## src/rtl/multiplier_scorer_pkg.sv

```systemverilog
// rtl/multiplier_scorer_pkg.sv - shared types and constants for the multiplier scorer
package multiplier_scorer_pkg;

    typedef enum logic [1:0] {
        IDLE   = 2'd0,
        SWEEP  = 2'd1,
        DRAIN  = 2'd2,
        REPORT = 2'd3
    } state_t;

    localparam int LAT_MIN = 0;
    localparam int LAT_MAX = 3;

    // Number of operand pairs in an exhaustive sweep of two n-bit operands.
    function automatic int vec_count(input int n);
        return 1 << (2 * n);
    endfunction

endpackage

```

## src/rtl/scorer_delay_line.sv

```systemverilog
// rtl/scorer_delay_line.sv - LAT-stage shift register carrying {valid, expected product}
//
// Ports:
//   clk, rst            clock, asynchronous active-high reset
//   clr                 synchronous clear of the valid bits (new sweep)
//   in_valid, in_data   entry into stage 0
//   out_valid, out_data value leaving the last stage (a wire when LAT is 0)
module scorer_delay_line #(
    parameter int W   = 4,
    parameter int LAT = 0
) (
    input  logic         clk,
    input  logic         rst,
    input  logic         clr,
    input  logic         in_valid,
    input  logic [W-1:0] in_data,
    output logic         out_valid,
    output logic [W-1:0] out_data
);

    generate
        if (LAT == 0) begin : g_wire
            logic unused_ok;
            assign unused_ok = &{1'b0, clk, rst, clr};
            assign out_valid = in_valid;
            assign out_data  = in_data;
        end else begin : g_pipe
            logic [LAT-1:0] vld;
            logic [W-1:0]   dat [LAT];

            always_ff @(posedge clk or posedge rst) begin
                if (rst) begin
                    vld <= '0;
                    for (int i = 0; i < LAT; i++) dat[i] <= '0;
                end else begin
                    if (clr) begin
                        vld <= '0;
                    end else begin
                        vld[0] <= in_valid;
                        for (int i = 1; i < LAT; i++) vld[i] <= vld[i-1];
                    end
                    dat[0] <= in_data;
                    for (int i = 1; i < LAT; i++) dat[i] <= dat[i-1];
                end
            end

            assign out_valid = vld[LAT-1];
            assign out_data  = dat[LAT-1];
        end
    endgenerate

endmodule

```

## src/rtl/multiplier_scorer.sv

```systemverilog
// rtl/multiplier_scorer.sv - exhaustive functional scorer for a candidate N x N multiplier
//
// Ports:
//   clk, rst    clock, asynchronous active-high reset
//   start       begin a sweep (only honoured in IDLE)
//   a_o, b_o    registered operands driven into the candidate
//   p_i         candidate product, valid LAT cycles after a_o/b_o
//   busy        high while vectors are issued or retiring
//   done        one-cycle pulse when results are final
//   err_count   number of mismatching vectors in the last sweep
//   bit_err     sticky OR of all product-bit differences
//   pass        no mismatches in the last completed sweep
module multiplier_scorer
    import multiplier_scorer_pkg::*;
#(
    parameter int N   = 2,
    parameter int LAT = 0
) (
    input  logic           clk,
    input  logic           rst,
    input  logic           start,
    output logic [N-1:0]   a_o,
    output logic [N-1:0]   b_o,
    input  logic [2*N-1:0] p_i,
    output logic           busy,
    output logic           done,
    output logic [2*N:0]   err_count,
    output logic [2*N-1:0] bit_err,
    output logic           pass
);

    localparam int            PW         = 2 * N;
    localparam logic [PW-1:0] IDX_MAX    = PW'(vec_count(N) - 1);
    localparam logic [1:0]    DRAIN_LAST = (LAT > 0) ? 2'(LAT - 1) : 2'd0;

    generate
        if (LAT < LAT_MIN || LAT > LAT_MAX) begin : g_bad_lat
            $error("multiplier_scorer: LAT must be within 0..3");
        end
    endgenerate

    state_t        state, state_nx;
    logic [PW-1:0] idx;
    logic [1:0]    drain_cnt;
    logic [PW-1:0] exp_p, dl_exp;
    logic          dl_valid, accept, idx_last, drain_last, mismatch;
    logic [PW:0]   err_nx;
    logic [PW-1:0] bit_nx;

    // Operands come straight from the index register, so they are registered
    // and naturally hold the last vector while draining.
    assign a_o = idx[PW-1:N];
    assign b_o = idx[N-1:0];

    assign accept     = (state == IDLE) && start;
    assign idx_last   = (idx == IDX_MAX);
    assign drain_last = (drain_cnt == DRAIN_LAST);
    assign exp_p      = PW'(a_o) * PW'(b_o);

    scorer_delay_line #(
        .W   (PW),
        .LAT (LAT)
    ) u_delay (
        .clk       (clk),
        .rst       (rst),
        .clr       (accept),
        .in_valid  (state == SWEEP),
        .in_data   (exp_p),
        .out_valid (dl_valid),
        .out_data  (dl_exp)
    );

    assign mismatch = dl_valid && (p_i != dl_exp);
    assign err_nx   = err_count + {{PW{1'b0}}, mismatch};
    assign bit_nx   = dl_valid ? (bit_err | (p_i ^ dl_exp)) : bit_err;

    always_ff @(posedge clk or posedge rst) begin
        if (rst) state <= IDLE;
        else     state <= state_nx;
    end

    always_comb begin
        state_nx = state;
        busy     = 1'b0;
        done     = 1'b0;
        case (state)
            IDLE:   if (start) state_nx = SWEEP;
            SWEEP: begin
                busy = 1'b1;
                if (idx_last) state_nx = (LAT > 0) ? DRAIN : REPORT;
            end
            DRAIN: begin
                busy = 1'b1;
                if (drain_last) state_nx = REPORT;
            end
            REPORT: begin
                done     = 1'b1;
                state_nx = IDLE;
            end
            default: state_nx = IDLE;
        endcase
    end

    always_ff @(posedge clk or posedge rst) begin
        if (rst) begin
            idx       <= '0;
            drain_cnt <= '0;
            err_count <= '0;
            bit_err   <= '0;
            pass      <= 1'b0;
        end else if (accept) begin
            idx       <= '0;
            drain_cnt <= '0;
            err_count <= '0;
            bit_err   <= '0;
            pass      <= 1'b0;
        end else begin
            if (state == SWEEP && !idx_last) idx <= idx + PW'(1);
            drain_cnt <= (state == DRAIN) ? drain_cnt + 2'd1 : 2'd0;
            err_count <= err_nx;
            bit_err   <= bit_nx;
            // Latch pass on entry to REPORT so it already includes the final
            // compare and is valid in the done cycle.
            if (state_nx == REPORT && state != REPORT) pass <= (err_nx == '0);
        end
    end

endmodule

```

## config.mk

```make
export PLATFORM = asap7
export DESIGN_NAME = multiplier_scorer
export DESIGN_NICKNAME = d
export VERILOG_FILES = /design/src/rtl/multiplier_scorer_pkg.sv /design/src/rtl/scorer_delay_line.sv /design/src/rtl/multiplier_scorer.sv
export SDC_FILE = /design/constraint.sdc
export NUM_CORES = 1
export LEC_CHECK = 0
export ABC_AREA = 0
export BUFFER_PORTS_ARGS = -buffer_cell BUFx2_ASAP7_75t_R
export CAP_MARGIN = 40
export CORE_UTILIZATION = 50
export CORNER = BC
export CTS_CLUSTER_DIAMETER = 25
export DETAILED_ROUTE_END_ITERATION = 8
export HOLD_SLACK_MARGIN = 3.0
export PLACE_DENSITY = 0.81
export SETUP_SLACK_MARGIN = 30.0
export SLEW_MARGIN = 20
export SYNTH_ARGS = -nofsm -noshare
export SYNTH_HDL_FRONTEND = slang
export SYNTH_SLANG_ARGS = --single-unit
```

## constraint.sdc

```tcl
# times in ps, capacitances in fF
create_clock -name clk -period 400 [get_ports clk]
set_input_delay 80 -clock clk [delete_from_list [all_inputs] [get_ports clk]]
set_output_delay 80 -clock clk [all_outputs]
set_load 0.5 [all_outputs]
```

==> summary.md, run 1 <==
| Metric | Value |
|---|---|
| Standard-cell rows | 20 |
| Total detailed-routing wirelength | 279 µm |
| WL/cell | 1.45 µm |
| Nets | 162 |
| Static Leak | 9.80 nW |
| Seq/Total Area, Yosys | 43.6% |
| Post_cts resized | 0 |
| Yosys reg bits | 18 |
| Largest net degree at the start of global routing | 19 |
| Area occupied by registers | 6.82 µm² |
| Fillcell total | 168 |
| Total Routing Usage GR | 6.10% |
| Gate Count Post-Synth | 115 |
| Crit path max fanout | 7 |
| Layout Cells excl Fill | 193 |
| CP endpoint kind | primary output |
| DR pass1 iterations | 2 |
| Height of the die | 7.59 µm |
| Critical Path Start Type | register |
| Number of distinct library cells after synthesis | 31 |
| Dpl ws | 171 ps |
| Critical-path top delay cell | DFFASRHQNx1 |
| Via density | 5.84 |
| Remaining global-route overflow | 0 |
| Final Core Density | 63.3% |
| Crit path largest cell delay | 63 ps |
| Area of the multi-input gates | 7.42 µm² |
| Antenna viol nets, final | 0 |
| Slew @ Worst Pin | 111 ps |
| Inst Count DP | 190 |
| Status | complete, no violations |
| Setup violations, final | 0 |
| Setup slack after layout | 154 ps |
| Vias | 1127 |
| CP arrival | 166 ps |
| Root buffer selected by CTS | BUFx2 |
| # diodes | 0 |
| Setup_tns | 0 ps |
| Clock latency on the worst-skew pair | 32 ps |
| DR DRC count | 0 |
| Max-cap viol count | 0 |
| CTS max path bufs | 2 |
| Total clock buffers created by CTS | 3 |
| Final GP Congestion | 0.465 |
| TritonCTS clock tree | done |
| Final HPWL from detailed placement | 220 µm |
| Crit-path cells | INVx1 -> AND2x2 -> OR2x2 -> BUFx2 |
| Clock transition at path regs | 21 ps |
| # H-tree levels | 1 |
| 1st-iter DRT viols | 13 |
| Worst vdd ir | 11.0 mV |
| Slew Limit Fails | 0 |
| Commonest cells after routing, fill and taps aside | BUFx2 (25), INVx1 (21), DFFASRHQNx1 (18), TIEHIx1 (18), AO21x1 (10) |
| Die width | 7.59 µm |
| CP required | 320 ps |
| PortBufs | 22 |
| CTS Sinks | 18 |
| Most common cell after layout, fill and taps aside | BUFx2 |
| Share of layout cells above drive strength 1 | 30.7% |
| PwrDens | 23000 mW/mm² |
| CTS Hold Bufs | 0 |
| Die area | 57.7 µm² |
| Core area | 30.0 µm² |
| Synth warn | 1 |
| Number of hold violations in the final report | 0 |
| RSZ-0062 raised after global routing | false |
| Crit path time final | 246 ps |
| Max Fclk | 4.07 GHz |
| Final period utilization | 61.5% |
| Cell area after synthesis | 15.6 µm² |
| Ports | 23 |
| Syn Area/Cell | 0.136 µm² |
| First-pass GRT wire length | 462 µm |
| Crit Path Class | register to primary output |
| Post-CTS setup buffer count | 0 |
| P&R area growth vs syn | 21.4% |
| Initial Util | 52.1% |
| Clk_skew | 2.15 ps |
| Slew HR | 65.3% |
| Vias in the first global route | 1088 |
| Min-delay worst type | register to register |
## through the flow
| stage | area, µm² | hold slack (ps) | total power [W] |
|---|---|---|---|
| finish | 19.0 | 39.4 | 0.000436 |
| global route | 19.0 | 40.0 | 0.000454 |
| global placement | 18.8 | 38.6 | 0.000404 |
| detailed placement | 18.8 | 38.8 | 0.000410 |
| floorplan | 16.4 | 37.3 | 0.000365 |
| CTS | 19.0 | 39.1 | 0.000439 |
## registers in the layout (all words and copies together), names as in the netlist
register	cells
state	2
bit_err	4
idx	4
pass	1
drain_cnt	2
err_count	5
## per-layer routing
layer,track usage (%),vias up,routed length (µm)
M7,0,-,0
M6,0,0,0
M5,2.11,0,11
M4,2.07,17,22
M3,13.0,61,147
M2,12.6,615,97
M1,-,434,-
## path summary, 6_finish.rpt
kind / slack [ps] / cells past startpoint / startpoint / to
setup / recovery: 154 / 4 / state[1] / busy
hold / removal: 39 / 1 / bit_err[3] / bit_err[3]
setup reg to reg: 191 / 6 / idx[0] / pass
hold reg to reg: 39 / 1 / bit_err[3] / bit_err[3]
max in group asynchronous: 310 / 2 / rst / idx[0]
min in group asynchronous: 71 / 2 / rst / err_count[4]
## kinds of logic after synthesis
| family | count (synthesis) | share of synthesized area [%] |
|---|---|---|
| and+or+nand+nor | 43 | 26.8 |
| buffers and inverters | 26 | 8.67 |
| AOI/OAI and AO/OA | 21 | 14.4 |
| DFF | 18 | 43.6 |
| xor gates and xnor gates | 6 | 6.15 |
| other | 1 | 0.280 |
## synth_stat cells, drive strengths merged
cell        n  share of area, %
DFFASRHQN  18                44
AO221       1               1.0
OA211       1              0.75
OR2         4               2.2
NAND3       2               2.1
AND3        9               5.1
AO32        1              0.75
NOR2        7               4.3
TIEHI       1              0.28
OA21        2               1.3
OAI21       1              0.75
AO21       10               5.6
NOR3        1               1.0
NAND2       3               1.7
INV        22               6.2
OAI22       1              0.93
AND5        1              0.75
AND2        5               3.2
AOI21       3               2.2
BUF         4               2.4
XOR2        2               2.1
XNOR2       4               4.1
OR4         4               2.6
OR3         7               3.9
AOI211      1               1.1
## final cells by class
class	instances	share of cell area (%)
Timing Repair Buffer	22	8.44
Inverter	22	5.14
Clock buffer	3	1.15
Tap cell	40	6.14
Tie cell	18	4.14
Sequential cell	18	35.9
Multi-Input combinational cell	70	39.1
## report_power, final
| part | total, W | leakage [nW] | internal, W | switching (W) |
|---|---|---|---|---|
| registers | 0.000153 | 2.12 | 0.000111 | 0.0000415 |
| clock network | 0.0000300 | 0.130 | 0.0000103 | 0.0000197 |
| logic | 0.000254 | 7.55 | 0.000140 | 0.000113 |
| total | 0.000436 | 9.80 | 0.000261 | 0.000175 |
## critical path: cells and delay by family (launching register included)
| family | cells | cell delay (ps) |
|---|---|---|
| buffers and inverters | 2 | 34 |
| DFF | 1 | 63 |
| and+or+nand+nor | 2 | 36 |
Note: power is estimated with default switching activity, not from simulation.
==> run 2, diff against run 1 <==
- clock period: 400 -> 240 ps (I/O delays scaled with it)
==> run 2 against run 1 <==
Net effect: first-iteration DRC count is 31% lower; worst hold slack worse by 3.7 ps; flip-flop and latch count stayed put; design area up 3.5%; core utilization is 2.2 points higher; largest cell class unchanged; critical endpoint is now pass; setup slack got worse by 120 ps; non-clock buffer count is 5 higher.
==> summary.md, run 2 (synthesized netlist as in run 1, its figures left out) <==
| Metric | Value |
|---|---|
| Status | complete, no violations |
| Crit-path cells | OA21x2 -> OR3x1 -> AND3x2 -> AO221x2 -> OR3x1 -> NAND3x1 |
| DR DRC count | 0 |
| Most Frequent Cell on Critical Path | OR3x1 |
| Crit path largest cell delay | 61 ps |
| TritonCTS clock tree | done |
| Largest register FFs | 5 |
| Commonest cells after routing, fill and taps aside | BUFx2 (25), INVx1 (21), DFFASRHQNx1 (18), TIEHIx1 (18), AO21x1 (10) |
| Vias | 1137 |
| Total clock buffers created by CTS | 3 |
| CP endpoint kind | register |
| Crit path time final | 205 ps |
| Clock transition at path regs | 23 ps |
| Biggest register | err_count |
| Nets | 167 |
| Setup_tns | 0 ps |
| P&R area growth vs syn | 25.7% |
| PwrDens | 39500 mW/mm² |
| Final period utilization | 85.3% |
| Final HPWL from detailed placement | 216 µm |
| WL/cell | 1.43 µm |
| Min-delay worst type | primary input to asynchronous set/reset pin |
| Top Family by Delay on Critical Path | simple AND/OR/NAND/NOR gates |
| Via density | 5.71 |
| Remaining global-route overflow | 0 |
| Critical-path top delay cell | DFFASRHQNx1 |
| Worst vdd ir | 17.6 mV |
| Setup slack after layout | 35.2 ps |
| CP arrival | 225 ps |
| RSZ-0062 raised after global routing | false |
| WP buf/inv | 0 |
| Setup violations, final | 0 |
| Finished layout cell area | 19.7 µm² |
| Critical Path Start Type | register |
| Vias in the first global route | 1098 |
| Ports | 23 |
| Core area | 30.0 µm² |
| Placement Cell Area | 18.9 µm² |
| Clock latency on the worst-skew pair | 33 ps |
| Max Fclk | 4.88 GHz |
| PortBufs | 22 |
| Crit path max fanout | 6 |
| Biggest regs | err_count x5, bit_err x4, idx x4 |
| Root buffer selected by CTS | BUFx2 |
| Crit Path Class | register to register |
| Clk_skew | 2.32 ps |
| Tot Pwr | 0.000776 W |
| Max-cap viol count | 0 |
| DR pass1 iterations | 2 |
| Antenna viol nets, final | 0 |
| Die area | 57.7 µm² |
| Final Core Density | 65.5% |
| Largest net degree at the start of global routing | 19 |
| CP required | 260 ps |
| CTS max path bufs | 2 |
| Initial Util | 52.1% |
| Slew Limit Fails | 0 |
| Most common cell after layout, fill and taps aside | BUFx2 |
| Die width | 7.59 µm |
| Number of hold violations in the final report | 0 |
| Slew @ Worst Pin | 112 ps |
| CTS Sinks | 18 |
| CTS Hold Bufs | 0 |
| Slew HR | 64.9% |
| Share of layout cells above drive strength 1 | 33.3% |
| # H-tree levels | 1 |
| Total Routing Usage GR | 6.22% |
| Height of the die | 7.59 µm |
| Static Leak | 10.4 nW |
| 1st-iter DRT viols | 9 |
| Dpl ws | 36.5 ps |
| Post_cts resized | 0 |
| Standard-cell rows | 20 |
| First-pass GRT wire length | 462 µm |
| # diodes | 0 |
| Final GP Congestion | 0.477 |
| Total detailed-routing wirelength | 285 µm |
==> run 2: changes by cell type in the layout (fill, tap and decap cells not counted), sizes merged <==
| cell | before | now |
|---|---|---|
| BUF | 25 | 31 |
==> run 2: final cells by class <==
| class | count | area [µm²] |
|---|---|---|
| Inverter | 22 | 0.977 |
| Tap cell | 40 | 1.17 |
| Sequential cell | 18 | 6.82 |
| Clock buffer | 4 | 0.394 |
| Timing Repair Buffer | 27 | 2.10 |
| Tie cell | 18 | 0.787 |
| Fill cell | 167 | 10.4 |
| Multi-Input combinational cell | 70 | 7.42 |
==> run 2: where the power goes <==
group | internal [W] | switching (W) | total (W)
Clock | 0.0000356 | 0.0000357 | 0.0000713
Combinational | 0.000255 | 0.000209 | 0.000465
Sequential | 0.000185 | 0.0000553 | 0.000240
==> run 2: path summary, 6_finish.rpt <==
kind | start | endpoint | slack [ps] | depth (start not counted)
max | idx[3] | pass | 35 | 6
min | rst | err_count[3] | 36 | 2
max reg2reg | idx[3] | pass | 35 | 6
min in group clk | start | state[0] | 38 | 4
min reg2reg | bit_err[3] | bit_err[3] | 39 | 1
max in group asynchronous | rst | drain_cnt[1] | 183 | 2
==> run 2: layer usage <==
layer / part of all wire [%] / up-vias / wire (µm) / track usage, %
M1: - / 445 / - / -
M2: 34 / 608 / 98 / 11.7
M3: 52 / 66 / 148 / 13.4
M4: 8.1 / 18 / 23 / 2.14
M5: 4.9 / 0 / 14 / 3.20
M6: 0 / 0 / 0 / 0
M7: 0 / - / 0 / 0
==> run 2: repair_timing <==
| action | CTS | global route |
|---|---|---|
| endpoints found under the setup margin | 1 | 1 |
| setup buffers | 1 | 3 |
| gates cloned | 0 | 0 |
==> run 2: stage by stage <==
step,instances,hold slack (ps)
after floorplan,132,37.3
after global placement,191,38.4
after detailed placement,191,38.9
after CTS,196,37.0
after global routing,199,37.1
final,199,35.7
==> run 3, diff against run 2 <==
==> constraint.sdc (replaced) <==
# times in ps, capacitances in fF
create_clock -name clk -period 240 [get_ports clk]
set_input_delay 12 -clock clk [delete_from_list [all_inputs] [get_ports clk]]
set_output_delay 12 -clock clk [all_outputs]
set_load 0.5 [all_outputs]
==> run 3 against run 2 <==
Net effect: first-iteration DRC count fell by 89%; flip-flop and latch count stayed put; sequential share of layout area is 0.23 points lower; largest cell class unchanged; largest power group unchanged.
==> summary.md, run 3 (synthesized netlist as in run 1, its figures left out) <==
| Metric | Value |
|---|---|
| Status | complete, no violations |
| Ports | 23 |
| Initial Util | 52.1% |
| Routed wl M4 | 22 µm |
| Area of the multi-input gates | 7.42 µm² |
| Crit path time final | 204 ps |
| 1st-iter DRT viols | 1 |
| M2 WL | 98 µm |
| CP arrival | 225 ps |
| M3 routed WL | 147 µm |
| CTS Sinks | 18 |
| CP required | 261 ps |
| Max Fclk | 4.89 GHz |
| Share of layout cells above drive strength 1 | 34.2% |
| Biggest register | err_count |
| WHS | 11.6 ps |
| Total detailed-routing wirelength | 284 µm |
| Static Leak | 10.4 nW |
| Crit Path Class | register to register |
| Die area | 57.7 µm² |
| Vias | 1149 |
| Worst r2r src | idx[0] |
| Placement Cell Area | 18.9 µm² |
| Critical Path Start Type | register |
| Nets | 169 |
| Setup slack, reg-to-reg | 36 ps |
| Remaining global-route overflow | 0 |
| Slew Limit Fails | 0 |
| First-pass GRT wire length | 465 µm |
| Slew HR | 64.6% |
| Clk_skew | 2.30 ps |
| Biggest regs | err_count x5, bit_err x4, idx x4 |
| CP endpoint kind | register |
| Crit path largest cell delay | 49 ps |
| Finished layout cell area | 19.8 µm² |
| Worst setup startpoint | idx[0] |
| Root buffer selected by CTS | BUFx2 |
| Final GP Congestion | 0.477 |
| Setup_tns | 0 ps |
| Most common cell after layout, fill and taps aside | BUFx2 |
| Vias in the first global route | 1105 |
| Total Routing Usage GR | 6.24% |
| Max-cap viol count | 0 |
| Final Core Density | 65.9% |
| Setup violations, final | 0 |
| DR pass1 iterations | 2 |
| Total clock buffers created by CTS | 3 |
| CTS max path bufs | 2 |
| Final HPWL from detailed placement | 216 µm |
| Worst vdd ir | 17.6 mV |
| Via density | 5.72 |
| # H-tree levels | 1 |
| Top Family by Delay on Critical Path | simple AND/OR/NAND/NOR gates |
| Critical-path top delay cell | DFFASRHQNx1 |
| Largest net degree at the start of global routing | 19 |
| Most Frequent Cell on Critical Path | OR3x1 |
| RSZ-0062 raised after global routing | false |
| Largest register FFs | 5 |
| Standard-cell rows | 20 |
| WP buf/inv | 1 |
| TritonCTS clock tree | done |
| Die width | 7.59 µm |
| DR DRC count | 0 |
| Fillcell total | 165 |
| Height of the die | 7.59 µm |
| Antenna viol nets, final | 0 |
| Clock transition at path regs | 23 ps |
| PwrDens | 39100 mW/mm² |
| PortBufs | 22 |
| Slew @ Worst Pin | 113 ps |
| # diodes | 0 |
| Final period utilization | 85.2% |
| Core area | 30.0 µm² |
| P&R area growth vs syn | 26.6% |
| Area occupied by registers | 6.82 µm² |
| Number of hold violations in the final report | 0 |
| Commonest cells after routing, fill and taps aside | BUFx2 (28), INVx1 (21), DFFASRHQNx1 (18), TIEHIx1 (18), AO21x1 (10) |
| Crit path max fanout | 6 |
| WL/cell | 1.41 µm |
| Clock latency on the worst-skew pair | 34 ps |
| Crit-path cells | BUFx6f -> OA21x2 -> OR3x1 -> AND3x2 -> AO221x2 -> OR3x1 -> NAND3x1 |
| Min-delay worst type | primary input to asynchronous set/reset pin |
| Tot Pwr | 0.000774 W |
-- run 3: cell count changes in the layout (fill, tap and decap cells not counted) --
cell   delta
BUFx2     +3
BUFx3     -1
-- run 3: final cells by class --
| type | instances | area share [%] |
|---|---|---|
| Sequential cell | 18 | 34.5 |
| Tap cell | 40 | 5.89 |
| Tie cell | 18 | 3.98 |
| Multi-Input combinational cell | 70 | 37.5 |
| Clock buffer | 4 | 1.99 |
| Timing Repair Buffer | 29 | 11.3 |
| Inverter | 22 | 4.93 |
-- run 3: power breakdown --
part	internal, W	switching (W)	total [W]
combinational	0.000253	0.000208	0.000461
sequential	0.000185	0.0000572	0.000242
clock	0.0000356	0.0000361	0.0000717
total	0.000474	0.000301	0.000774
-- run 3: what timing repair did --
| item | 4_1_cts | 5_1_grt |
|---|---|---|
| hold buffers | 3 | 0 |
| resized for setup | 0 | 0 |
| hold endpoints to repair | 15 | 0 |
| setup buffers | 0 | 3 |
| endpoints found under the setup margin | 0 | 1 |
-- run 3: worst register-to-register path, stage by stage, from the launching register on --
cell         delay (ps)
DFFASRHQNx1          49
BUFx6f               19
OA21x2               20
OR3x1                21
AND3x2               15
AO221x2              32
OR3x1                25
NAND3x1              10
-- run 3: final timing paths --
| check | endpoint | depth (start not counted) |
|---|---|---|
| max reg2reg | pass | 7 |
| min reg2reg | bit_err[3] | 1 |
| max in group asynchronous | drain_cnt[1] | 3 |
| min in group clk | bit_err[3] | 4 |
| min | err_count[3] | 3 |
| max | pass | 7 |
-- run 3: per-stage QoR --
| step | worst slack (ps) | std cells |
|---|---|---|
| 2_1_floorplan | 47.5 | 132 |
| 3_3_place_gp | 39.5 | 191 |
| 3_5_place_dp | 36.5 | 191 |
| 4_1_cts | 31.7 | 198 |
| 5_1_grt | 30.8 | 201 |
| 6_report | 35.6 | 201 |
-- run 3: per-layer routing --
layer  vias up  track usage [%]  share of wire, %
M1         449                -                 -
M2         610             11.9                35
M3          70             13.5                52
M4          20             2.00               7.7
M5           0             3.20               5.3
M6           0                0                 0
M7           -                0                 0
